`src/rtl/pwm_fade_ctrl.sv`:
```
// ---------------------------------------------------------------------------
// pwm_fade_ctrl
//
// Sequences the threshold and max inputs of a bank of pwm instances. Each
// channel holds a current threshold, a target and a fade step. A
// programmable divider produces fade ticks. Every tick launches a scan that
// walks the channels one per clock through a single shared step unit, so
// each channel's current threshold moves toward its target.
//
// Ports:
//   clk        clock
//   rst        synchronous reset, active-high
//   cmd_valid  command request from the CPU side
//   cmd_ready  command accepted when cmd_valid && cmd_ready (IDLE only)
//   cmd_op     0=set target+step, 1=set immediate, 2=set divider, 3=set max
//   cmd_ch     channel index for ops 0 and 1
//   cmd_value  target / immediate value / divider / max
//   cmd_step   fade step (op 0 only)
//   threshold  current thresholds, channel i at [i*WIDTH +: WIDTH]
//   max_out    period value shared by every pwm instance
//   done       per-channel level, current equals target
//   reach      per-channel one-cycle pulse when a scan lands on the target
//   busy       high while a scan is running
//   overrun    sticky, a tick arrived while a tick was already pending
// ---------------------------------------------------------------------------
module pwm_fade_ctrl #(
   parameter int WIDTH   = 16,
   parameter int CH_W    = 2,
   parameter int DEF_MAX = 1000,
   parameter int DEF_DIV = 99
) (
   input  logic                          clk,
   input  logic                          rst,
   input  logic                          cmd_valid,
   output logic                          cmd_ready,
   input  logic [1:0]                    cmd_op,
   input  logic [CH_W-1:0]               cmd_ch,
   input  logic [WIDTH-1:0]              cmd_value,
   input  logic [WIDTH-1:0]              cmd_step,
   output logic [(2**CH_W)*WIDTH-1:0]    threshold,
   output logic [WIDTH-1:0]              max_out,
   output logic [(2**CH_W)-1:0]          done,
   output logic [(2**CH_W)-1:0]          reach,
   output logic                          busy,
   output logic                          overrun
);

   localparam int CHANNELS = 2**CH_W;

   typedef enum logic {IDLE, SCAN} state_t;

   state_t                         state_q, state_d;
   logic [CH_W-1:0]                idx_q, idx_d;
   logic                           pending_q, pending_d;
   logic                           overrun_q, overrun_d;
   logic [WIDTH-1:0]               divCnt_q, divCnt_d;
   logic [WIDTH-1:0]               div_q, div_d;
   logic [WIDTH-1:0]               max_q, max_d;
   logic [CHANNELS-1:0][WIDTH-1:0] cur_q, cur_d;
   logic [CHANNELS-1:0][WIDTH-1:0] tgt_q, tgt_d;
   logic [CHANNELS-1:0][WIDTH-1:0] step_q, step_d;
   logic [CHANNELS-1:0]            reach_q, reach_d;

   logic                           tick;
   logic                           cmdAccept;
   logic                           pendingNow;
   logic [WIDTH-1:0]               selCur, selTgt, selStep, stepNext;

   assign tick      = (divCnt_q == div_q);
   assign cmdAccept = cmd_valid && (state_q == IDLE);

   assign cmd_ready = (state_q == IDLE);
   assign busy      = (state_q == SCAN);
   assign overrun   = overrun_q;
   assign max_out   = max_q;
   assign reach     = reach_q;
   assign threshold = cur_q;

   // Per-channel settled flag, purely a compare of current against target.
   always_comb begin
      done = '0;
      for (int i = 0; i < CHANNELS; i++) begin
         done[i] = (cur_q[i] == tgt_q[i]);
      end
   end

   // Shared step unit for the channel under scan. The distance to the
   // target is formed first and compared against the step, so the add or
   // subtract only happens when it cannot pass the target or wrap.
   always_comb begin
      selCur   = cur_q[idx_q];
      selTgt   = tgt_q[idx_q];
      selStep  = step_q[idx_q];
      stepNext = selCur;
      if (selStep == '0) begin
         stepNext = selTgt;
      end else if (selCur < selTgt) begin
         stepNext = ((selTgt - selCur) <= selStep) ? selTgt : selCur + selStep;
      end else if (selCur > selTgt) begin
         stepNext = ((selCur - selTgt) <= selStep) ? selTgt : selCur - selStep;
      end
   end

   // Next-state logic: divider, scan sequencing with a one-deep pending
   // tick, and command decode. Commands only land in IDLE, so they never
   // collide with a scan update of the same registers.
   always_comb begin
      state_d    = state_q;
      idx_d      = idx_q;
      pending_d  = pending_q;
      overrun_d  = overrun_q;
      divCnt_d   = tick ? '0 : divCnt_q + WIDTH'(1);
      div_d      = div_q;
      max_d      = max_q;
      cur_d      = cur_q;
      tgt_d      = tgt_q;
      step_d     = step_q;
      reach_d    = '0;
      pendingNow = pending_q;

      case (state_q)
         IDLE: begin
            if (tick) begin
               state_d = SCAN;
               idx_d   = '0;
            end
         end
         SCAN: begin
            // A tick that finds one already queued is lost and flagged.
            if (tick) begin
               if (pending_q) begin
                  overrun_d = 1'b1;
               end
               pendingNow = 1'b1;
            end
            pending_d     = pendingNow;
            cur_d[idx_q]  = stepNext;
            if ((selCur != selTgt) && (stepNext == selTgt)) begin
               reach_d[idx_q] = 1'b1;
            end
            idx_d = idx_q + CH_W'(1);
            if (idx_q == CH_W'(CHANNELS - 1)) begin
               if (pendingNow) begin
                  pending_d = 1'b0;
               end else begin
                  state_d = IDLE;
               end
            end
         end
         default: state_d = IDLE;
      endcase

      if (cmdAccept) begin
         case (cmd_op)
            2'd0: begin
               tgt_d[cmd_ch]  = cmd_value;
               step_d[cmd_ch] = cmd_step;
            end
            2'd1: begin
               tgt_d[cmd_ch] = cmd_value;
               cur_d[cmd_ch] = cmd_value;
            end
            2'd2: begin
               div_d     = cmd_value;
               divCnt_d  = '0;
               overrun_d = 1'b0;
            end
            default: max_d = cmd_value;
         endcase
      end
   end

   // State register. Reset aborts any scan in flight and restores the
   // default period and divider.
   always_ff @(posedge clk) begin
      if (rst) begin
         state_q   <= IDLE;
         idx_q     <= '0;
         pending_q <= 1'b0;
         overrun_q <= 1'b0;
         divCnt_q  <= '0;
         div_q     <= WIDTH'(DEF_DIV);
         max_q     <= WIDTH'(DEF_MAX);
         cur_q     <= '0;
         tgt_q     <= '0;
         step_q    <= '0;
         reach_q   <= '0;
      end else begin
         state_q   <= state_d;
         idx_q     <= idx_d;
         pending_q <= pending_d;
         overrun_q <= overrun_d;
         divCnt_q  <= divCnt_d;
         div_q     <= div_d;
         max_q     <= max_d;
         cur_q     <= cur_d;
         tgt_q     <= tgt_d;
         step_q    <= step_d;
         reach_q   <= reach_d;
      end
   end

endmodule

```
`config.mk`:
```
export PLATFORM = asap7
export DESIGN_NAME = pwm_fade_ctrl
export DESIGN_NICKNAME = d
export VERILOG_FILES = /design/src/rtl/pwm_fade_ctrl.sv
export SDC_FILE = /design/constraint.sdc
export NUM_CORES = 1
export LEC_CHECK = 0
export BUFFER_PORTS_ARGS = -buffer_cell BUFx2_ASAP7_75t_R
export CORE_MARGIN = 1
export CORE_UTILIZATION = 50
export CORNER = TC
export DETAILED_ROUTE_END_ITERATION = 12
export PLACE_DENSITY_LB_ADDON = 0.08
export RECOVER_POWER = 50
export SYNTH_ARGS = -nofsm -noshare
export SYNTH_HDL_FRONTEND = slang
export SYNTH_SLANG_ARGS = --single-unit
```
`constraint.sdc`:
```
# times in ps, capacitances in fF
create_clock -name clk -period 1940 [get_ports clk]
set_input_delay 97 -clock clk [delete_from_list [all_inputs] [get_ports clk]]
set_output_delay 97 -clock clk [all_outputs]
set_load 0.5 [all_outputs]
```
==> results of run 1 <==
==> state kept, by name, summed over array words and instances (netlist names) <==
| name | flops |
|---|---|
| busy | 1 |
| overrun | 1 |
| divCnt_q | 16 |
| threshold | 64 |
| tgt_q | 64 |
| reach | 4 |
| step_q | 64 |
| pending_q | 1 |
| idx_q | 2 |
| div_q | 16 |
| max_out | 16 |
==> cells by family after synthesis <==
| logic type | count (synthesis) | share of synthesized area |
|---|---|---|
| AO/OA/AOI/OAI | 794 | 0.331 |
| XOR/XNOR | 159 | 0.0837 |
| adder cells (fa/ha/maj) | 54 | 0.0259 |
| buffers and inverters | 356 | 0.0746 |
| flip-flops | 249 | 0.238 |
| AND/OR/NAND/NOR | 821 | 0.247 |
==> final timing paths <==
kind / start / endpoint / cells after the start
worst max-delay path: idx_q[0] / reach[2] / 18
worst min-delay path: cmd_step[9] / step_q[57] / 2
worst max register to register: idx_q[0] / reach[2] / 18
worst min register to register: overrun / overrun / 2
==> critical path, delay by kind of cell (launching register included) <==
| family | cells | cell delay (ps) |
|---|---|---|
| AND/OR/NAND/NOR | 10 | 469 |
| AO/OA/AOI/OAI | 6 | 305 |
| flip-flops | 1 | 158 |
| buffers and inverters | 2 | 191 |
==> power by group through the flow <==
| stage | clock network (W) | logic [W] | registers (W) |
|---|---|---|---|
| after floorplan | 0 | 0.000147 | 0.000167 |
| after global placement | 0 | 0.000172 | 0.000167 |
| after detailed placement | 0 | 0.000172 | 0.000167 |
| after CTS | 0.000124 | 0.000173 | 0.000162 |
| after global routing | 0.000128 | 0.000181 | 0.000162 |
| final | 0.000124 | 0.000177 | 0.000162 |
==> metal layers <==
layer	part of all wire	global-route usage	up-vias
M3	0.48	0.310	1784
M1	-	-	8674
M2	0.37	0.357	14000
M6	0.00021	0	0
M7	0	0	-
M4	0.12	0.0443	229
M5	0.030	0.0261	6
==> cell usage in the layout (no fill, tap or decap), types with 38 or more instances in the layout <==
master | netlist | routed
NAND2x1 | 276 | 276
OR4x1 | 47 | 47
AO21x1 | 167 | 167
BUFx2 | 152 | 136
OA21x2 | 54 | 54
NOR2x1 | 40 | 40
OA211x2 | 295 | 295
AO211x2 | 61 | 61
AND3x1 | 72 | 72
OR2x2 | 88 | 88
AOI211x1 | 42 | 42
INVx1 | 169 | 169
DFFHQNx1 | 249 | 248
XNOR2x2 | 127 | 127
MAJx2 | 43 | 43
OR3x1 | 67 | 67
AND4x1 | 38 | 38
OAI21x1 | 44 | 44
AND2x2 | 140 | 140
==> layout make-up <==
type                       instances  area share
clock buffer                      24      0.0193
clock inverter                     4     0.00271
inverter                         172      0.0244
multi-input combinational       1828       0.671
sequential                       249       0.232
tap                              182      0.0170
timing repair buffer             141      0.0332
==> per-stage QoR <==
step | cell area (µm²) | hold WS (ps) | util | setup WS [ps] | total power (W)
2_1_floorplan | 305 | 63.5 | - | 1042 | 0.000314
6_report | 312 | 43.6 | 0.517 | 752 | 0.000463
3_3_place_gp | 306 | 65.9 | 0.505 | 870 | 0.000339
4_1_cts | 313 | 39.3 | 0.517 | 858 | 0.000460
3_5_place_dp | 306 | 66.6 | 0.505 | 861 | 0.000340
5_1_grt | 312 | 38.2 | 0.517 | 739 | 0.000471
==> summary.txt, run 1 <==
Synth
  – Synthesized cell area: 305 µm²
  – Async SR Flop Fraction: 0
  – Yosys top cell area share: 0.238
  – Post-Syn Area per Cell: 0.125 µm²
  – Post-synthesis sequential area ratio: 0.238
  – Biggest area consumer among synthesized cells: DFFHQNx1
  – Syn_nets: 2483
  – Mapped Cells: 2433
  – Post-synthesis cell type count: 49
  – Top-count cell post-synth: OA211x2
  – Yosys Warn Count: 1
  – Top_reg_cell synth: DFFHQNx1
  – Synth top area cells: DFFHQNx1, OA211x2, NAND2x1, XNOR2x2, AO21x1
  – Flops & latches, synth: 249
  – Post-synth top cells: OA211x2, NAND2x1, DFFHQNx1

Power and ir drop
  – Seq pwr share: 0.350
  – Pwr Density: 1480 mW/mm²
  – Sw Pwr: 0.000161 W
  – Peak supply drop: 0.000663 V
  – Comb pwr share: 0.383
  – Clock power share: 0.268
  – Internal power: 0.000302 W
  – Sw Share: 0.347
  – P_leak: 316 nW

Timing
  – RSZ-0062 raised after global routing: false
  – Max Freq: 0.842 GHz
  – Worst-Margin Slew: 675 ps
  – Final Cycle Share: 0.612
  – Max-slew headroom: -1.11
  – Total negative slack: 0 ps
  – Min Tclk post-route: 1188 ps
  – Max-slew violations: 177
  – Fin. Hold Viols: 0
  – # setup viols final: 0
  – Clock skew: 11.7 ps

Worst setup path
  – Crit path largest cell delay: 158 ps
  – Crit start category: flop
  – Crit path top cell by count: OR4x1
  – CP Capture Type: flop
  – Crit-path max FO: 52
  – CP arrival: 1261 ps
  – Crit path required time: 2014 ps
  – R2R setup slack: 752 ps
  – Worst-path cell chain: INVx4 > BUFx3 > AOI211x1 > OA211x2 > OR4x1 > OR4x1 > AO21x1 > AND4x1 > OR5x1 > OR4x1 > OR3x2 > OA31x2 > AND3x1 > AO221x1 > AOI21x1 > AND5x1 > AND3x1 > AND4x2
  – Crit Path Class: flop to flop
  – CP max stage cell: DFFHQNx1

Clock network
  – Number of H-tree levels: 1
  – CTS Sinks: 249
  – CTS Root Cell: BUFx8
  – Clock-pin slew on the worst setup and hold paths: 17 ps
  – Post-CTS Setup Bufs: 0
  – TritonCTS buffer count: 16
  – Clock buffer depth: 3
  – Hold_buf cts: 0
  – Resized Gates After CTS: 0
  – CTS tree: done
  – Clock latency on the worst-skew pair: 91 ps

GRT
  – Total GRT Usage: 0.152
  – Final global-route overflow total: 0
  – First-pass GRT wire length: 13.1 mm
  – Vias in the first global route: 20700
  – Largest net degree at the start of global routing: 106

Detailed routing
  – Final wirelength: 9.37 mm
  – Violation count after the first detailed-route iteration: 662
  – Vias per cell: 9.51
  – Final antenna-violating net count: 0
  – DRC: 0
  – Routed WL per cell: 3.60 µm
  – Routed length on M4: 1.09 mm
  – Via Count: 24700
  – WL M2: 3.47 mm
  – M3 wire len: 4.52 mm
  – Drt first pass iters: 4

Floorplanning
  – Die Y: 26.7 µm
  – Die footprint: 713 µm²
  – Top Ports: 130
  – # rows: 91
  – Die Wd: 26.7 µm
  – Core area: 605 µm²
  – Starting Density: 0.504

Finish
  – Area growth, synth to finish: 2.44%
  – Filler cell count: 3146
  – Non-Filler Instances: 2600
  – Final antenna diode count: 0
  – Register Area: 72.6 µm²
  – Nets@finish: 2458
  – Multi-input combinational cell area: 210 µm²
  – Layout cell share with drive strength beyond 1: 0.436

Placement
  – HPWL after DPL: 7.06 mm
  – DP Cell Count: 2572
  – IO Port Bufs: 129
  – RePlAce Congestion: 0.696

Status
  – Violated checks: capacitance limit, slew limit
  – Status: complete, but fails checks

Run
  – Max Cap Violations: 1

Min path
  – Hold WC Path Type: primary input to flop
No activity file was read; power rests on OpenSTA's default activity.
==> run 2, diff against run 1 <==
clock period = 1180 ps   (was 1940 ps; I/O delays follow)
==> run 2 against run 1 <==
Against the previous run:
- the run now ends clean
- critical path type unchanged
- global-route usage increased by 0.11 points
- die area unchanged
- non-clock buffer count increased by 4
- core utilization about the same
- final cell count increased by 0.15%
- sequential share of layout area about the same
- critical endpoint is now reach[0]
- clock power increased by 59%
- combinational power increased by 64%
- design area about the same
==> summary.txt, run 2 (synthesis results as in run 1) <==
Status
  – Status: finished, final reports clean

Detailed routing
  – Drt first pass iters: 5 (+1)
  – Violation count after the first detailed-route iteration: 729 (+10%)
  – Final antenna-violating net count: 0 (unchanged)
  – DRC: 0 (unchanged)
  – WL M2: 3.34 mm (-3.7%)
  – M3 wire len: 4.57 mm (+0.99%)
  – Via Count: 24500 (-0.95%)
  – Vias per cell: 9.40 (-1.1%)
  – Routed length on M4: 1.17 mm (+7.4%)
  – Final wirelength: 9.41 mm (+0.43%)
  – Routed WL per cell: 3.61 µm (+0.27%)

Finish
  – Non-Filler Instances: 2604 (+0.15%)
  – Fin area: 313 µm² (about the same)
  – Commonest non-fill, non-tap cell in the layout: OA211x2
  – Area growth, synth to finish: 2.47% (about the same)
  – Layout cell share with drive strength beyond 1: 0.438 (+0.00176)
  – Layout Utilization: 0.517 (about the same)
  – Most frequent cells in the layout: OA211x2, NAND2x1, DFFHQNx1
  – Nets@finish: 2462 (+0.16%)
  – Final antenna diode count: 0 (unchanged)
  – Filler cell count: 3254 (+3.4%)

Placement
  – Placed Area: 306 µm² (+0.17%)
  – HPWL after DPL: 7.14 mm (+1.1%)
  – Worst slack at placement: 155 ps (-706 ps)
  – IO Port Bufs: 129 (unchanged)
  – RePlAce Congestion: 0.680 (-2.3%)
  – DP Cell Count: 2576 (+0.16%)

Timing
  – Worst-Margin Slew: 310 ps (-365 ps)
  – Clock skew: 12.6 ps (+0.953 ps)
  – Fin. Hold Viols: 0 (unchanged)
  – Max-slew violations: 0 (-100%)
  – Max-slew headroom: 0.0305 (+1.14)
  – # setup viols final: 0 (unchanged)
  – PnR worst setup slack: 149 ps (-604 ps)
  – Total negative slack: 0 ps (unchanged)
  – RSZ-0062 raised after global routing: false
  – Max Freq: 0.970 GHz (+15%)
  – Final Cycle Share: 0.874 (+0.262)
  – Min Tclk post-route: 1031 ps (-156 ps)

Worst setup path
  – Reg-to-Reg End: reach[0]
  – Crit-path max FO: 66 (+27%)
  – Crit path required time: 1251 ps (-763 ps)
  – CP arrival: 1102 ps (-159 ps)
  – Reg2Reg Depth: 17 (-1)
  – Crit Path Class: flop to flop
  – Worst R2R Start: idx_q[0]
  – CP Capture Type: flop
  – R2R setup slack: 149 ps (-604 ps)
  – Crit start category: flop

GRT
  – GRT busiest layer: M2
  – Vias in the first global route: 20800 (+0.43%)
  – Grt M3 use: 0.315 (+0.00461)
  – Final global-route overflow total: 0 (unchanged)
  – Largest net degree at the start of global routing: 208 (+96%)
  – Total GRT Usage: 0.153 (+0.00115)
  – M4 Use GR: 0.0410 (-0.00338)
  – M2 usage: 0.358 (+0.000756)
  – First-pass GRT wire length: 13.2 mm (+0.71%)

Floorplanning
  – Die footprint: 713 µm² (unchanged)
  – # rows: 91 (unchanged)
  – Die Wd: 26.7 µm (unchanged)
  – Die Y: 26.7 µm (unchanged)
  – Core area: 605 µm² (unchanged)
  – Top Ports: 130 (unchanged)
  – Starting Density: 0.504 (unchanged)

Min path
  – Hold Path Depth: 2 (unchanged)
  – Worst hold endpoint: step_q[57]
  – Hold WC Path Type: primary input to flop
  – Worst hold start: cmd_step[9]

Clock network
  – Number of H-tree levels: 1 (unchanged)
  – Hold_buf cts: 0 (unchanged)
  – Clock buffer depth: 3 (unchanged)
  – CTS Root Cell: BUFx8
  – Clock-pin slew on the worst setup and hold paths: 18 ps (+2 ps)
  – Clock latency on the worst-skew pair: 91 ps (about the same)
  – CTS Sinks: 249 (unchanged)
  – Post-CTS Setup Bufs: 0 (unchanged)
  – Resized Gates After CTS: 0 (unchanged)
  – TritonCTS buffer count: 16 (unchanged)
  – CTS tree: done

Power and ir drop
  – Internal power: 0.000492 W (+63%)
  – P_leak: 316 nW (+0.25%)
  – Pwr Density: 2410 mW/mm² (+63%)
  – Clock power share: 0.261 (-0.007)
  – Peak supply drop: 0.00143 V (+120%)
  – Seq pwr share: 0.353 (+0.003)
  – Sw Pwr: 0.000262 W (+63%)
  – Comb pwr share: 0.386 (+0.003)
  – Sw Share: 0.348 (+0.000953)

Run
  – Max Cap Violations: 0 (-1)
-- run 2: layout make-up --
cell class                      instances  area (µm²)  area share
Multi-Input combinational cell       1828         210       0.671
Tap cell                              182        5.31      0.0170
Timing Repair Buffer                  145        10.9      0.0349
Inverter                              172        7.65      0.0245
Sequential cell                       249        72.7       0.232
Clock inverter                          3       0.467     0.00149
Clock buffer                           25        5.90      0.0189
-- run 2: worst max path at each step --
stage	depth (start not counted)	slack, ps	end	startpoint
after floorplan	28	282	reach[1]	idx_q[0]
after global placement	20	176	reach[0]	idx_q[0]
after detailed placement	20	155	reach[1]	idx_q[0]
after CTS	20	158	reach[0]	idx_q[0]
after global routing	20	130	reach[0]	idx_q[0]
final	17	149	reach[0]	idx_q[0]
-- run 2: power groups by stage --
stage,combinational (W),sequential (W),clock [W]
after floorplan,0.000242,0.000274,0
after global placement,0.000283,0.000275,0
after detailed placement,0.000284,0.000275,0
after CTS,0.000285,0.000267,0.000197
after global routing,0.000297,0.000267,0.000205
final,0.000291,0.000267,0.000197
-- run 2: stage by stage --
step	total power [W]	hold slack, ps
detailed placement	0.000559	67.2
floorplan	0.000516	63.5
CTS	0.000750	3.58
global placement	0.000558	66.3
global route	0.000769	2.58
finish	0.000755	6.98
-- run 2: routing by layer --
| metal | up-vias | share of wire |
|---|---|---|
| M1 | 8683 | - |
| M2 | 13700 | 0.36 |
| M3 | 1889 | 0.49 |
| M4 | 240 | 0.12 |
| M5 | 12 | 0.033 |
| M6 | 0 | 0.0021 |
| M7 | - | 0 |
-- run 2: worst max-delay path, stage by stage (launching register included) --
cell and delay [ps]:
DFFHQNx3 116, INVx4 92, AOI211x1 59, OA211x2 57, OR4x1 53, OR4x1 76
AO21x1 47, AND4x1 23, OR5x1 49, OR4x1 63, OR3x2 55, OA31x2 60
AND3x1 29, AO221x1 59, AOI21x1 21, AND5x1 43, AND3x1 38, AND4x2 40
==> run 3, diff against run 2 <==
CORE_UTILIZATION = 40   (was 50)
==> run 3 against run 2 <==
Against the previous run:
- the flow now finishes with violations (slew limit)
- die area up 23%
- combinational power about the same
- register-to-register slack better by 16 ps
- routed wire length up 6.2%
- critical path type unchanged
- largest power group unchanged
==> summary.txt, run 3 (synthesis results as in run 1) <==
Timing
  – Final Cycle Share: 0.860 (-0.0140)
  – # setup viols final: 0 (unchanged)
  – Max Freq: 0.985 GHz (+1.6%)
  – PnR worst setup slack: 165 ps (+16.5 ps)
  – Worst-Margin Slew: 326 ps (+15.7 ps)
  – Clock skew: 14.5 ps (+1.90 ps)
  – Max-slew headroom: -0.0186 (-0.0491)
  – Max-slew violations: 19 (+19)
  – Min Tclk post-route: 1015 ps (-16.5 ps)
  – Total negative slack: 0 ps (unchanged)
  – Fin. Hold Viols: 0 (unchanged)
  – RSZ-0062 raised after global routing: false

Finish
  – Register Area: 72.7 µm² (unchanged)
  – Layout cell share with drive strength beyond 1: 0.439 (+0.000927)
  – Most frequent cells in the layout: OA211x2, NAND2x1, DFFHQNx1
  – Non-Filler Instances: 2679 (+2.9%)
  – Commonest non-fill, non-tap cell in the layout: OA211x2
  – Nets@finish: 2466 (+0.16%)
  – Area growth, synth to finish: 3.59%
  – Layout Utilization: 0.421 (-0.0959)
  – Multi-input combinational cell area: 210 µm² (unchanged)
  – Final antenna diode count: 0 (unchanged)
  – Filler cell count: 3782 (+16%)

Detailed routing
  – Final wirelength: 9.99 mm (+6.2%)
  – Vias per cell: 9.25 (-1.7%)
  – Via Count: 24800 (+1.2%)
  – Drt first pass iters: 4 (-1)
  – DRC: 0 (unchanged)
  – M3 wire len: 4.77 mm (+4.5%)
  – Violation count after the first detailed-route iteration: 665 (-8.8%)
  – WL M2: 3.79 mm (+13%)
  – Routed length on M4: 1.05 mm (-9.8%)
  – Final antenna-violating net count: 0 (unchanged)
  – Routed WL per cell: 3.73 µm (+3.2%)

GRT
  – Final global-route overflow total: 0 (unchanged)
  – Largest net degree at the start of global routing: 116 (-44%)
  – Vias in the first global route: 20900 (+0.55%)
  – Total GRT Usage: 0.132 (-0.0214)
  – First-pass GRT wire length: 13.8 mm (+4.5%)

Clock network
  – TritonCTS buffer count: 17 (+1)
  – Clock-pin slew on the worst setup and hold paths: 17 ps (-2 ps)
  – CTS Root Cell: BUFx8
  – Post-CTS Setup Bufs: 0 (unchanged)
  – Clock latency on the worst-skew pair: 94 ps (+3 ps)
  – CTS Sinks: 249 (unchanged)
  – Number of H-tree levels: 1 (unchanged)
  – Resized Gates After CTS: 0 (unchanged)
  – Hold_buf cts: 2 (+2)
  – Clock buffer depth: 3 (unchanged)
  – CTS tree: done

Worst setup path
  – Crit start category: flop
  – Crit path required time: 1252 ps (about the same)
  – Crit Path Class: flop to flop
  – CP arrival: 1087 ps (-15 ps)
  – CP Capture Type: flop
  – Crit-path max FO: 71 (+7.6%)

Placement
  – RePlAce Congestion: 0.654 (-3.9%)
  – DP Cell Count: 2647 (+2.8%)
  – HPWL after DPL: 7.57 mm (+6.1%)
  – IO Port Bufs: 129 (unchanged)
  – Worst slack at placement: 185 ps (+29.8 ps)

Power and ir drop
  – Pwr Density: 2480 mW/mm² (+2.6%)
  – Peak supply drop: 0.00111 V (-22%)
  – P_leak: 319 nW (+0.70%)

Floorplanning
  – Die Y: 29.6 µm (+11%)
  – # rows: 101 (+11%)
  – Core area: 751 µm² (+24%)
  – Die Wd: 29.6 µm (+11%)
  – Die footprint: 877 µm² (+23%)
  – Starting Density: 0.406 (-0.0980)
  – Top Ports: 130 (unchanged)

Status
  – Status: complete, but fails checks
  – Violated checks: slew limit

Run
  – Max Cap Violations: 0 (unchanged)

Min path
  – Hold WC Path Type: primary input to flop
## run 3: through the flow
stage	hold slack (ps)	total power [W]	area [µm²]
floorplan	63.5	0.000516	305
global placement	66.9	0.000561	308
detailed placement	67.2	0.000562	308
CTS	0.362	0.000778	316
global route	1.94	0.000797	316
finish	7.03	0.000783	316
## run 3: area by class of cell
| cell class | instances | area share |
|---|---|---|
| clock inverters | 4 | 0.00203 |
| repair buffers | 148 | 0.0354 |
| multi-input cells | 1828 | 0.664 |
| well taps | 253 | 0.0233 |
| flip-flops and latches | 249 | 0.230 |
| clock buffers | 25 | 0.0215 |
| inverters | 172 | 0.0242 |
## run 3: final timing paths
| check | slack [ps] | start | end | cells after the start |
|---|---|---|---|---|
| worst max register to register | 165 | idx_q[1] | reach[2] | 19 |
| worst min-delay path | 7 | cmd_step[6] | step_q[54] | 2 |
| worst max-delay path | 165 | idx_q[1] | reach[2] | 19 |
| worst min register to register | 67 | overrun | overrun | 2 |
## run 3: routing by layer
metal	share of wire	global-route usage	up-vias
M7	0	0	-
M6	0	0	0
M5	0.038	0.0299	0
M4	0.11	0.0415	223
M3	0.48	0.267	1701
M2	0.38	0.302	14200
M1	-	-	8690
## run 3: critical path: stages, from the launching register on
cell      delay, ps
DFFHQNx2         69
BUFx6f           42
OA211x2          74
NOR2x1           52
INVx1            54
FAx1             52
OR3x1            40
AO21x1           45
AOI211x1         37
OA31x2           30
OR5x1            51
OR4x1            63
OR3x2            56
OA31x2           62
AND3x1           30
AO221x1          59
AOI21x1          22
AND5x1           45
AND3x1           39
AND4x2           39
## run 3: report_power, final
group	internal [W]	leakage, nW	switching [W]	total (W)
clock	0.000124	11.2	0.0000985	0.000222
combinational	0.000130	252	0.000164	0.000293
sequential	0.000260	55.0	0.00000695	0.000267
total	0.000513	319	0.000269	0.000783
